**config.mk**
```make
export PLATFORM = asap7
export DESIGN_NAME = mem_stage
export DESIGN_NICKNAME = d
export VERILOG_FILES = /design/src/rtl/mem_stage.sv
export SDC_FILE = /design/constraint.sdc
export NUM_CORES = 1
export LEC_CHECK = 0
export BUFFER_PORTS_ARGS = -buffer_cell BUFx2_ASAP7_75t_R
export CORE_MARGIN = 1
export CORE_UTILIZATION = 40
export CORNER = WC
export CTS_CLUSTER_SIZE = 16
export DETAILED_ROUTE_END_ITERATION = 10
export GPL_TIMING_DRIVEN = 0
export PLACE_DENSITY = 0.66
export SYNTH_ARGS = -nofsm -noshare
export SYNTH_HDL_FRONTEND = slang
export SYNTH_SLANG_ARGS = --single-unit
```
**constraint.sdc**
```tcl
# times in ps, capacitances in fF
create_clock -name clk -period 620 [get_ports clk]
set_input_delay 31 -clock clk [delete_from_list [all_inputs] [get_ports clk]]
set_output_delay 31 -clock clk [all_outputs]
set_load 1 [all_outputs]
```
**src/rtl/mem_stage.sv**
```systemverilog
// mem_stage
//
// Memory-access pipeline stage between the ex_mem register and writeback.
// Non-memory ops pass straight through as a registered writeback record.
// Loads and stores run over a request/grant/rvalid data bus. Load data is
// lane-selected and extended before it is written back. Upstream is held
// off (mem_ready_o low) while a bus transaction is in flight.
//
// Optional feature macro: MEM_MISALIGN_TRAP_EN
//   defined   : misaligned half/word accesses are trapped at accept. They make
//               no bus request and emit a record with mem_misalign_o set.
//   undefined : no check. The access goes to the aligned word, and
//               mem_misalign_o is tied low.
//
// Ports
//   clk, rst_n               clock, asynchronous active-low reset
//   ex_mem_valid_i           instruction present on the ex_mem inputs
//   mem_ready_o              stage can accept (FSM idle)
//   ex_mem_op_c_i            ALU result / memory address
//   ex_mem_store_data_i      store data
//   ex_mem_reg_waddr_i       destination register
//   ex_mem_reg_we_i          register write enable
//   ex_mem_mem_rd_i          load (wins if store is also set)
//   ex_mem_mem_wr_i          store
//   ex_mem_mem_size_i        0 byte, 1 half, 2/3 word
//   ex_mem_mem_unsigned_i    zero-extend load data
//   dbus_req_o/gnt_i         bus request / grant
//   dbus_we_o                bus write
//   dbus_addr_o              word-aligned bus address
//   dbus_be_o                byte enables
//   dbus_wdata_o             lane-replicated store data
//   dbus_rvalid_i/rdata_i    load response
//   mem_valid_o              one-cycle writeback record strobe
//   mem_wdata_o              writeback data
//   mem_reg_waddr_o          writeback register
//   mem_reg_we_o             writeback enable
//   mem_misalign_o           misaligned-access flag
module mem_stage (
   input  logic        clk,
   input  logic        rst_n,
   input  logic        ex_mem_valid_i,
   output logic        mem_ready_o,
   input  logic [31:0] ex_mem_op_c_i,
   input  logic [31:0] ex_mem_store_data_i,
   input  logic [4:0]  ex_mem_reg_waddr_i,
   input  logic        ex_mem_reg_we_i,
   input  logic        ex_mem_mem_rd_i,
   input  logic        ex_mem_mem_wr_i,
   input  logic [1:0]  ex_mem_mem_size_i,
   input  logic        ex_mem_mem_unsigned_i,
   output logic        dbus_req_o,
   input  logic        dbus_gnt_i,
   output logic        dbus_we_o,
   output logic [31:0] dbus_addr_o,
   output logic [3:0]  dbus_be_o,
   output logic [31:0] dbus_wdata_o,
   input  logic        dbus_rvalid_i,
   input  logic [31:0] dbus_rdata_i,
   output logic        mem_valid_o,
   output logic [31:0] mem_wdata_o,
   output logic [4:0]  mem_reg_waddr_o,
   output logic        mem_reg_we_o,
   output logic        mem_misalign_o
);

   typedef enum logic [1:0] {
      IDLE   = 2'd0,
      REQ    = 2'd1,
      WAIT_R = 2'd2
   } state_t;

   state_t      state;

   logic [1:0]  size_q;
   logic        unsigned_q;
   logic [1:0]  lane_q;
   logic [4:0]  waddr_q;
   logic        we_q;

   logic        is_mem;
   logic [3:0]  be_req;
   logic [31:0] wdata_req;
   logic [7:0]  load_byte;
   logic [15:0] load_half;
   logic [31:0] load_fmt;

   assign mem_ready_o = (state == IDLE);
   assign is_mem      = ex_mem_mem_rd_i | ex_mem_mem_wr_i;

   // Byte enables and replicated store data are derived from the incoming
   // instruction so they can be registered onto the bus at accept and then
   // held unchanged until the grant arrives.
   always_comb begin
      be_req    = 4'b1111;
      wdata_req = ex_mem_store_data_i;
      case (ex_mem_mem_size_i)
         2'd0: begin
            be_req    = 4'b0001 << ex_mem_op_c_i[1:0];
            wdata_req = {4{ex_mem_store_data_i[7:0]}};
         end
         2'd1: begin
            be_req    = ex_mem_op_c_i[1] ? 4'b1100 : 4'b0011;
            wdata_req = {2{ex_mem_store_data_i[15:0]}};
         end
         default: begin
            be_req    = 4'b1111;
            wdata_req = ex_mem_store_data_i;
         end
      endcase
   end

   // Load formatting uses the byte lane latched at accept, since the ex_mem
   // inputs may already hold the next instruction when the data returns.
   always_comb begin
      load_byte = dbus_rdata_i[7:0];
      case (lane_q)
         2'd0:    load_byte = dbus_rdata_i[7:0];
         2'd1:    load_byte = dbus_rdata_i[15:8];
         2'd2:    load_byte = dbus_rdata_i[23:16];
         default: load_byte = dbus_rdata_i[31:24];
      endcase
      load_half = lane_q[1] ? dbus_rdata_i[31:16] : dbus_rdata_i[15:0];
      case (size_q)
         2'd0:    load_fmt = unsigned_q ? {24'd0, load_byte}
                                        : {{24{load_byte[7]}}, load_byte};
         2'd1:    load_fmt = unsigned_q ? {16'd0, load_half}
                                        : {{16{load_half[15]}}, load_half};
         default: load_fmt = dbus_rdata_i;
      endcase
   end

`ifdef MEM_MISALIGN_TRAP_EN
   logic misalign_req;

   // A half needs bit 0 clear and a word needs both low bits clear. Sizes 2
   // and 3 are both words, so size[1] selects the word rule.
   always_comb begin
      misalign_req = ((ex_mem_mem_size_i == 2'd1) && ex_mem_op_c_i[0]) ||
                     (ex_mem_mem_size_i[1] && (ex_mem_op_c_i[1:0] != 2'b00));
   end
`else
   assign mem_misalign_o = 1'b0;
`endif

   // Main FSM with registered bus and writeback outputs. mem_valid_o defaults
   // low every cycle, so each record is a single-cycle pulse. An async reset
   // drops dbus_req_o at once and discards any in-flight instruction.
   always_ff @(posedge clk or negedge rst_n) begin
      if (!rst_n) begin
         state           <= IDLE;
         size_q          <= 2'd0;
         unsigned_q      <= 1'b0;
         lane_q          <= 2'd0;
         waddr_q         <= 5'd0;
         we_q            <= 1'b0;
         dbus_req_o      <= 1'b0;
         dbus_we_o       <= 1'b0;
         dbus_addr_o     <= 32'd0;
         dbus_be_o       <= 4'd0;
         dbus_wdata_o    <= 32'd0;
         mem_valid_o     <= 1'b0;
         mem_wdata_o     <= 32'd0;
         mem_reg_waddr_o <= 5'd0;
         mem_reg_we_o    <= 1'b0;
`ifdef MEM_MISALIGN_TRAP_EN
         mem_misalign_o  <= 1'b0;
`endif
      end else begin
         mem_valid_o <= 1'b0;
         case (state)
            IDLE: begin
               if (ex_mem_valid_i) begin
                  if (!is_mem) begin
                     mem_valid_o     <= 1'b1;
                     mem_wdata_o     <= ex_mem_op_c_i;
                     mem_reg_waddr_o <= ex_mem_reg_waddr_i;
                     mem_reg_we_o    <= ex_mem_reg_we_i;
`ifdef MEM_MISALIGN_TRAP_EN
                     mem_misalign_o  <= 1'b0;
                  end else if (misalign_req) begin
                     mem_valid_o     <= 1'b1;
                     mem_wdata_o     <= ex_mem_op_c_i;
                     mem_reg_waddr_o <= ex_mem_reg_waddr_i;
                     mem_reg_we_o    <= 1'b0;
                     mem_misalign_o  <= 1'b1;
`endif
                  end else begin
                     size_q       <= ex_mem_mem_size_i;
                     unsigned_q   <= ex_mem_mem_unsigned_i;
                     lane_q       <= ex_mem_op_c_i[1:0];
                     waddr_q      <= ex_mem_reg_waddr_i;
                     we_q         <= ex_mem_reg_we_i;
                     dbus_req_o   <= 1'b1;
                     dbus_we_o    <= ~ex_mem_mem_rd_i;
                     dbus_addr_o  <= {ex_mem_op_c_i[31:2], 2'b00};
                     dbus_be_o    <= be_req;
                     dbus_wdata_o <= wdata_req;
                     state        <= REQ;
                  end
               end
            end
            REQ: begin
               if (dbus_gnt_i) begin
                  dbus_req_o <= 1'b0;
                  if (dbus_we_o) begin
                     state           <= IDLE;
                     mem_valid_o     <= 1'b1;
                     mem_wdata_o     <= {dbus_addr_o[31:2], lane_q};
                     mem_reg_waddr_o <= waddr_q;
                     mem_reg_we_o    <= 1'b0;
`ifdef MEM_MISALIGN_TRAP_EN
                     mem_misalign_o  <= 1'b0;
`endif
                  end else begin
                     state <= WAIT_R;
                  end
               end
            end
            WAIT_R: begin
               if (dbus_rvalid_i) begin
                  state           <= IDLE;
                  mem_valid_o     <= 1'b1;
                  mem_wdata_o     <= load_fmt;
                  mem_reg_waddr_o <= waddr_q;
                  mem_reg_we_o    <= we_q;
`ifdef MEM_MISALIGN_TRAP_EN
                  mem_misalign_o  <= 1'b0;
`endif
               end
            end
            default: begin
               state      <= IDLE;
               dbus_req_o <= 1'b0;
            end
         endcase
      end
   end

endmodule

```
==> results of run 1 <==
cell type report:
cell class	count	share of cell area, %
multi-input cells	487	33.4
flip-flops and latches	120	30.2
repair buffers	407	20.2
inverters	137	4.00
tie cells	123	3.57
plain buffers	64	3.21
clock buffers	21	2.57
well taps	120	2.32
clock inverters	10	0.581
sequential cells by signal, indices dropped and copies added, names as in the netlist, 2 cells and up:
signal / count
dbus_be_o: 4
size_q: 2
mem_wdata_o: 32
dbus_addr_o: 30
state: 2
lane_q: 2
waddr_q: 5
dbus_wdata_o: 32
mem_reg_waddr_o: 5
metrics by stage:
step,instances,power [mW]
floorplan,931,0.790
global placement,1270,0.963
detailed placement,1272,0.969
CTS,1488,1.18
global route,1489,1.22
finish,1489,1.18
worst max-delay path by stage:
stage              from              end  slack, ps  cells after the start
2_1_floorplan  state[1]  mem_wdata_o[22]        148                      8
4_1_cts        state[1]  mem_wdata_o[31]         59                      8
5_1_grt        state[1]  mem_wdata_o[27]         39                      8
6_report       state[1]  mem_wdata_o[30]         58                      8
3_3_place_gp   state[1]  mem_wdata_o[29]         65                      8
3_5_place_dp   state[1]  mem_wdata_o[31]         60                      8
logic make-up (layout without fill, tap and decap cells):
group / Yosys count / in the layout / synth area share (%)
other cells: 2 / 123 / 0.0820
flops: 120 / 120 / 42.6
simple gates: 201 / 201 / 16.6
compound gates: 285 / 285 / 30.4
buf+inv: 201 / 639 / 10.2
xor+xnor: 1 / 1 / 0.150
worst reg2reg max path: stages (launching register included):
cell	delay [ps]
DFFASRHQNx1	101
BUFx2	66
AND4x1	38
AOI221x1	77
INVx2	63
OA211x2	81
BUFx6f	35
BUFx6f	39
AOI22x1	25
where the power goes:
| group | leakage, nW | internal (mW) | total [mW] | switching (mW) |
|---|---|---|---|---|
| clock network | 92.2 | 0.106 | 0.185 | 0.0787 |
| logic | 1120 | 0.310 | 0.621 | 0.310 |
| registers | 296 | 0.318 | 0.373 | 0.0540 |
layout by cell type (no fill, tap or decap), types with 3 or more instances in the layout:
master       netlist  routed
AND2x2            81      81
AND3x1            26      26
AND4x1             4       4
AO21x1           105     105
AO221x1           11      11
AO222x2            5       5
AOI21x1           45      45
AOI221x1           6       6
AOI22x1           20      20
BUFx10             0      16
BUFx2             60     465
BUFx6f             2       3
DFFASRHQNx1      120     120
INVx1            135     135
INVx3              0       3
INVx4              0       5
NAND2x1           52      52
NOR2x1            13      13
OA211x2           53      53
OA21x2            17      17
OA22x2            13      13
OAI22x1            3       3
OR2x2             10      10
OR3x1             12      12
TIEHIx1            1     120
TIELOx1            1       3
per-layer routing:
layer / up-vias / wire length (µm) / track usage, %
M7: - / 0 / 0
M2: 5458 / 1160 / 26.5
M1: 3691 / - / -
M4: 132 / 391 / 4.06
M6: 0 / 0 / 0
M3: 740 / 1540 / 23.0
M5: 2 / 117 / 3.09
==> reports/qor.yml, run 1 <==
placed_design:
  gp_congestion: 0.565
  hpwl_um: 2420
  portBuffers: 219
  dp_slack_ps: 60.2
  postPlaceCellArea_um2: 132
critical_path:
  crit_type: "reg -> reg"
  crit_path_start_kind: "register"
  arrival_ps: 649
  crit_slowest_cell: "DFFASRHQNx1"
  crit_path_max_incr_delay_ps: 101
  crit_buf_inv: 4
  critPathRequiredTime_ps: 707
  crit_top_cell: "BUFx6f"
  cp_max_fo: 10
  reg2regPathDepth: 8
  r2r_start: "state[1]"
  crit_family: "buffers and inverters"
  cp_cell_sequence: "BUFx2 -> AND4x1 -> AOI221x1 -> INVx2 -> OA211x2 -> BUFx6f -> BUFx6f -> AOI22x1"
  crit_path_end_kind: "register"
  r2r_slack_ps: 58
  r2r_end: "mem_wdata_o[30]"
cells_and_area:
  multi_input_area_um2: 50.3
  syn_to_final_growth_pct: 41.2
  fin_util_pct: 57.2
  n_antenna_cell: 0
  drive_gt1_share_pct: 50.2
  finalInstanceArea_um2: 151
  finalNetCount: 1469
  fillers: 1513
  seqCellArea_um2: 45.5
yosys:
  ys_ff_latch: 120
  synth_common_cells: "INVx1, DFFASRHQNx1, AO21x1, AND2x2, BUFx2"
  synth_area_um2: 107
  ys_seq_area_share_pct: 42.6
  ys.flop_type: "DFFASRHQNx1"
  synth_cell_types: 34
  yosys-top-cells-area: "DFFASRHQNx1, AO21x1, AND2x2, OA211x2, INVx1"
  synth_cells: 810
  yosys.cell_count.top_type: "INVx1"
  yosys_warnings: 1
  yosys.area.top_type: "DFFASRHQNx1"
  avgSynthCellArea_um2: 0.132
  synth_top_area_share_pct: 42.6
  async_flop_share_pct: 100
grt:
  grt_max_degree: 45
  grt_pass1_wl_um: 4960
  overflow: 0
  grt_util_all_layers_pct: 11.5
  grt_pass1_vias: 9327
floorplanning:
  fp-row-count: 60
  coreArea_um2: 263
  fp.dieH_um: 18.3
  die_w_um: 18.3
  start_util_pct: 40.5
  dieArea_um2: 336
  ioPinCount: 223
run_status:
  status: "finished clean"
timing:
  fin_crit_ps: 562
  fin_crit_sh_pct: 90.6
  postLayoutSetupSlackWorst_ps: 58.2
  worstMarginPinSlew_ps: 157
  setup_viol: 0
  relSlewSlack_pct: 51.0
  finalHoldViolCount: 0
  maxSlewViolCount: 0
  holdWs_ps: 3.78
  fin_skew_ps: 7.37
  rsz0062_at_grt: "false"
  max_freq_mhz: 1780
  setup_tns_ps: 0
cts:
  cts_tree: "done"
  cts_setup_buffers: 0
  htreeDepth: 4
  cts.sinks: 120
  path_clk_slew_ps: 21
  insertion_delay_ps: 123
  clk_path_buf_depth: 2
  cts_made_buffers: 17
  cts_root_buf: "BUFx4"
  cts_hold_buf: 185
detailed_routing:
  wl_per_cell_um: 2.16
  routed_via_density: 6.73
  first_pass_iters: 3
  first_iter_violations: 184
  post-route-drc-count: 0
  wl_um: 3220
  vias: 10000
  ant_nets: 0
power:
  cellPowerDensity_nw_per_um2: 7830
  p_leak_nw: 1510
  vdd_drop_max_uv: 3150
min_path:
  hp-class: "in -> async"
job:
  cap_violations: 0
No activity file was read; power rests on OpenSTA's default activity.
==> run 2: changes to the inputs <==
--- a/config.mk
+++ b/config.mk
@@ -6,13 +6,12 @@
 export NUM_CORES = 1
 export LEC_CHECK = 0
 export BUFFER_PORTS_ARGS = -buffer_cell BUFx2_ASAP7_75t_R
-export CORE_MARGIN = 1
-export CORE_UTILIZATION = 40
+export CORE_UTILIZATION = 38
 export CORNER = WC
 export CTS_CLUSTER_SIZE = 16
 export DETAILED_ROUTE_END_ITERATION = 10
 export GPL_TIMING_DRIVEN = 0
-export PLACE_DENSITY = 0.66
+export PLACE_DENSITY = 0.64
 export SYNTH_ARGS = -nofsm -noshare
 export SYNTH_HDL_FRONTEND = slang
 export SYNTH_SLANG_ARGS = --single-unit
==> run 2 against run 1 <==
  * Register-to-register slack better by 3 ps
  * Final cell count is 1.0% higher
  * Final area is 1.2% higher
  * Routed wire length is 1.5% higher
  * Sequential power hardly changed
  * Utilization is 1.7 points lower
  * Critical endpoint is now mem_wdata_o[29]
==> reports/qor.yml, run 2 (synthesis gave the netlist of run 1 again) <==
cts:
  cts_root_buf: "BUFx4"
  ctsResizeCount: 0
  cts_tree: "done"
  cts.sinks: 120
  insertion_delay_ps: 125
  clk_path_buf_depth: 2
  htreeDepth: 4
  cts_made_buffers: 17
  path_clk_slew_ps: 22
power:
  cellPowerDensity_nw_per_um2: 7920
  p_seq_share_pct: 30.9
  internal-power_mw: 0.766
  p_sw_share_pct: 36.4
  p_clk_share_pct: 17.4
  power_switching_mw: 0.440
  pwr-share-comb_pct: 51.7
  power_mw: 1.21
  p_leak_nw: 1540
  vdd_drop_max_uv: 3530
critical_path:
  critPathRequiredTime_ps: 707
  crit_path_end_kind: "register"
  arrival_ps: 646
  cp_max_fo: 10
  crit_type: "reg -> reg"
  crit_path_start_kind: "register"
timing:
  rsz0062_at_grt: "false"
  finalHoldViolCount: 0
  fin_crit_ps: 559
  setup_viol: 0
  setup_tns_ps: 0
  fin_crit_sh_pct: 90.1
  maxSlewViolCount: 0
  worstMarginPinSlew_ps: 161
  fin_skew_ps: 7.08
  relSlewSlack_pct: 49.8
  max_freq_mhz: 1790
detailed_routing:
  wl_um: 3270
  vias: 9956
  post-route-drc-count: 0
  ant_nets: 0
  routed_via_density: 6.62
  first_pass_iters: 4
  first_iter_violations: 201
  wl_per_cell_um: 2.17
cells_and_area:
  n_antenna_cell: 0
  drive_gt1_share_pct: 50.7
  top_regs: "dbus_wdata_o (32), mem_wdata_o (32), dbus_addr_o (30)"
  finalInstanceArea_um2: 152
  finalNetCount: 1481
  syn_to_final_growth_pct: 42.9
  final_cell_mix: "BUFx2, INVx1, DFFASRHQNx1, TIEHIx1, AO21x1"
  final_common_cell: "BUFx2"
grt:
  grt_pass1_vias: 9307
  grt_pass1_wl_um: 4920
  grt_max_degree: 44
  overflow: 0
  grt_util_all_layers_pct: 11.3
floorplanning:
  die_w_um: 18.8
  fp.dieH_um: 18.8
  dieArea_um2: 352
  start_util_pct: 38.8
  fp-row-count: 61
  ioPinCount: 223
  coreArea_um2: 275
run_status:
  status: "finished clean"
placed_design:
  hpwl_um: 2460
  postPlaceCellArea_um2: 133
  portBuffers: 219
  gp_congestion: 0.565
job:
  cap_violations: 0
min_path:
  hp-class: "in -> reg"
## run 2: cell count changes in the layout (fill, tap and decap cells not counted), sizes merged
cell	before	now
BUF	492	512
INV	147	140
## run 2: cell type report
class	count	area [µm²]
fill	1527	122
multi-input combinational	487	50.3
sequential	120	45.5
timing repair buffer	419	31.4
inverter	137	6.02
tie	123	5.38
clock buffer	29	5.23
buffer	64	4.84
tap	122	3.56
clock inverter	3	0.248
## run 2: timing repair
item | in CTS | in global routing
hold buffers | 186 | 11
hold endpoints to repair | 203 | 11
setup buffers | 0 | 0
## run 2: per-stage QoR
stage / cells / hold slack [ps] / worst slack (ps) / utilization (%)
final: 1504 / 3.11 / 61.5 / 55.5
after global routing: 1504 / -0.193 / 41.5 / 55.5
after CTS: 1493 / 0.00674 / 61.0 / 55.2
after detailed placement: 1275 / 42.3 / 66.6 / 48.3
after global placement: 1272 / 59.0 / 68.2 / 47.9
after floorplan: 931 / 2.75 / 148 / -
## run 2: power by group through the flow
stage               clock network [mW]  logic [mW]  registers (mW)
CTS                              0.212       0.621           0.373
global placement                     0       0.589           0.376
detailed placement                   0       0.592           0.376
floorplan                            0       0.423           0.367
finish                           0.211       0.624           0.373
global route                     0.219       0.657           0.378
## run 2: worst paths after layout
check,start,end,cells past startpoint,slack (ps)
max in group asynchronous,rst_n,mem_wdata_o[21],7,405
min reg2reg,mem_wdata_o[14],mem_wdata_o[14],1,82
min,ex_mem_op_c_i[31],mem_wdata_o[31],5,3
max,state[1],mem_wdata_o[29],8,61
max reg2reg,state[1],mem_wdata_o[29],8,61
min in group asynchronous,rst_n,dbus_wdata_o[20],5,24
## run 2: layer usage
metal	wire (µm)	GRT usage, %	up-vias
M7	0	0	-
M6	0	0	0
M5	152	3.61	0
M4	419	4.00	150
M3	1500	21.7	741
M2	1190	26.2	5349
M1	-	-	3716
## run 2: critical path, stage by stage, from the launching register on
cell	delay, ps
DFFASRHQNx1	100
BUFx2	64
AND4x1	37
AOI221x1	76
INVx2	63
OA211x2	80
BUFx6f	36
BUFx6f	38
AOI22x1	24
==> run 3: changes to the inputs <==
--- a/config.mk
+++ b/config.mk
@@ -5,12 +5,15 @@
 export SDC_FILE = /design/constraint.sdc
 export NUM_CORES = 1
 export LEC_CHECK = 0
+export ABC_AREA = 1
 export BUFFER_PORTS_ARGS = -buffer_cell BUFx2_ASAP7_75t_R
+export CORE_MARGIN = 1
 export CORE_UTILIZATION = 38
 export CORNER = WC
 export CTS_CLUSTER_SIZE = 16
 export DETAILED_ROUTE_END_ITERATION = 10
 export GPL_TIMING_DRIVEN = 0
+export MAX_ROUTING_LAYER = M5
 export PLACE_DENSITY = 0.64
 export SYNTH_ARGS = -nofsm -noshare
 export SYNTH_HDL_FRONTEND = slang
==> run 3 against run 2 <==
  * Final cell count up 4.5%
  * Sequential share of layout area down 0.71 points
  * Count of clock-buffer cells in the layout down 12
  * Clock power down 10%
  * Synthesized cell count down 0.37%
  * Setup slack better by 64 ps
  * Clock skew up 0.56 ps
  * Sequential power down 3%
  * Critical path type unchanged
==> reports/qor.yml, run 3 <==
yosys:
  synth_area_um2: 106
  synth_common_cells: "INVx1, NOR2x1, DFFASRHQNx1, AO21x1, AND2x2"
  ys_seq_area_share_pct: 43.0
  ys_ff_latch: 120
  yosys-top-cells-area: "DFFASRHQNx1, NOR2x1, AO21x1, INVx1, AND2x2"
  synth_top_area_share_pct: 43.0
  yosys_warnings: 1
  synth_cells: 807
  async_flop_share_pct: 100
  yosys.cell_count.top_type: "INVx1"
  ys.flop_type: "DFFASRHQNx1"
  synth_cell_types: 34
  avgSynthCellArea_um2: 0.131
  yosys.area.top_type: "DFFASRHQNx1"
grt:
  grt_pass1_wl_um: 4720
  grt_pass1_vias: 9106
  grt_max_degree: 56
  overflow: 0
  grt_util_all_layers_pct: 14.1
floorplanning:
  fp-row-count: 61
  start_util_pct: 38.6
  coreArea_um2: 274
  ioPinCount: 223
  die_w_um: 18.7
  dieArea_um2: 349
  fp.dieH_um: 18.7
cells_and_area:
  drive_gt1_share_pct: 46.0
  final_common_cell: "BUFx2"
  multi_input_area_um2: 48.7
  seqCellArea_um2: 45.5
  final_cell_mix: "BUFx2, INVx1, NOR2x1"
  fillers: 1552
  n_antenna_cell: 0
  finalNetCount: 1548
  top_regs: "dbus_wdata_o (32), mem_wdata_o (32), dbus_addr_o (30)"
  syn_to_final_growth_pct: 47.7
timing:
  relSlewSlack_pct: 31.7
  fin_crit_sh_pct: 79.8
  finalHoldViolCount: 0
  setup_viol: 0
  holdWs_ps: 1.30
  rsz0062_at_grt: "false"
  setup_tns_ps: 0
  worstMarginPinSlew_ps: 218
  fin_crit_ps: 495
  fin_skew_ps: 7.64
  max_freq_mhz: 2020
  maxSlewViolCount: 0
run_status:
  status: "finished clean"
min_path:
  min-delay-start: "dbus_rdata_i[20]"
  hp-class: "in -> reg"
  holdPathStages: 6
  hold_path_end: "mem_wdata_o[20]"
power:
  cellPowerDensity_nw_per_um2: 7900
  vdd_drop_max_uv: 3520
  p_leak_nw: 1560
critical_path:
  reg2regPathDepth: 9
  crit_path_start_kind: "register"
  critPathRequiredTime_ps: 713
  cp_max_fo: 10
  r2r_end: "mem_wdata_o[0]"
  crit_type: "reg -> reg"
  r2r_slack_ps: 125
  crit_path_end_kind: "register"
  arrival_ps: 588
  r2r_start: "state[1]"
cts:
  insertion_delay_ps: 127
  path_clk_slew_ps: 25
  cts.sinks: 120
  clk_path_buf_depth: 2
  cts_root_buf: "BUFx4"
  cts_tree: "done"
  cts_made_buffers: 17
  htreeDepth: 4
detailed_routing:
  wl_m3_um: 1490
  post-route-drc-count: 0
  first_iter_violations: 209
  first_pass_iters: 4
  ant_nets: 0
  vias: 9679
  routedLengthm2_um: 1160
  wl_m4_um: 325
  wl_um: 3090
  wl_per_cell_um: 1.97
  routed_via_density: 6.16
placed_design:
  gp_congestion: 0.600
  hpwl_um: 2280
  portBuffers: 219
job:
  cap_violations: 0
run 3: changes by cell type after synthesis, sizes merged, moves of 15 or more:
cell   change
AND2      -25
AO22      +28
AOI21     -15
AOI22     -16
BUF       -15
INV       +16
NAND2     -31
NOR2     +128
OA211     -53
OAI21     +34
run 3: report_power, final:
part | internal, mW | total, mW | switching (mW)
sequential | 0.309 | 0.363 | 0.0537
combinational | 0.335 | 0.681 | 0.346
clock | 0.100 | 0.190 | 0.0896
run 3: through the flow:
step	cell area (µm²)	setup slack (ps)	instances	util [%]	power, mW
final	156	125	1571	57.0	1.23
after global routing	156	102	1571	57.0	1.28
after CTS	156	123	1562	56.8	1.23
after detailed placement	131	154	1271	48.0	0.982
after global placement	131	160	1269	47.7	0.977
after floorplan	111	211	928	-	0.809
run 3: worst max-delay path by stage:
stage          startpoint             end  slack [ps]  cells after the start
2_1_floorplan    state[1]  mem_wdata_o[0]         211                      8
3_3_place_gp     state[1]  mem_wdata_o[0]         160                      8
3_5_place_dp     state[1]  mem_wdata_o[0]         154                      8
4_1_cts          state[1]  mem_wdata_o[0]         123                      9
5_1_grt          state[1]  mem_wdata_o[0]         102                      9
6_report         state[1]  mem_wdata_o[0]         125                      9
run 3: logic make-up (layout without fill, tap and decap cells):
group / count (synthesis) / count (layout) / synth area share [%]
buffers and inverters: 202 / 723 / 10.9
other: 2 / 123 / 0.0827
AND/OR/NAND/NOR: 245 / 245 / 21.1
flip-flops: 120 / 120 / 43.0
AO/OA/AOI/OAI: 238 / 238 / 24.9
run 3: what timing repair did:
item	in CTS	in global routing
hold buffers	259	9
endpoints found under the setup margin	0	0
gates resized for setup	0	0
setup buffers	0	0
endpoints found under the hold margin	238	9
run 3: critical path, stage by stage, from the launching register on:
cell	delay [ps]
DFFASRHQNx1	123
NAND2x2	67
INVx1	34
NOR2x1	41
BUFx3	59
INVx2	33
OAI22x1	27
NOR2x1	29
AOI21x1	20
BUFx2	28
run 3: layer usage:
layer / track usage [%] / vias up / share of wire, %
M1: - / 3704 / -
M2: 25.0 / 5213 / 37
M3: 21.8 / 636 / 48
M4: 3.36 / 126 / 11
M5: 2.65 / 0 / 3.7
M6: - / 0 / 0
M7: - / - / 0
run 3: layout make-up:
cell class                      count  area share [%]
Buffer                             49            2.94
Timing Repair Buffer              489            23.3
Inverter                          153            4.41
Clock inverter                     15            1.21
Multi-Input combinational cell    483            31.2
Sequential cell                   120            29.1
Tap cell                          122            2.28
Clock buffer                       17            2.16
Tie cell                          123            3.44
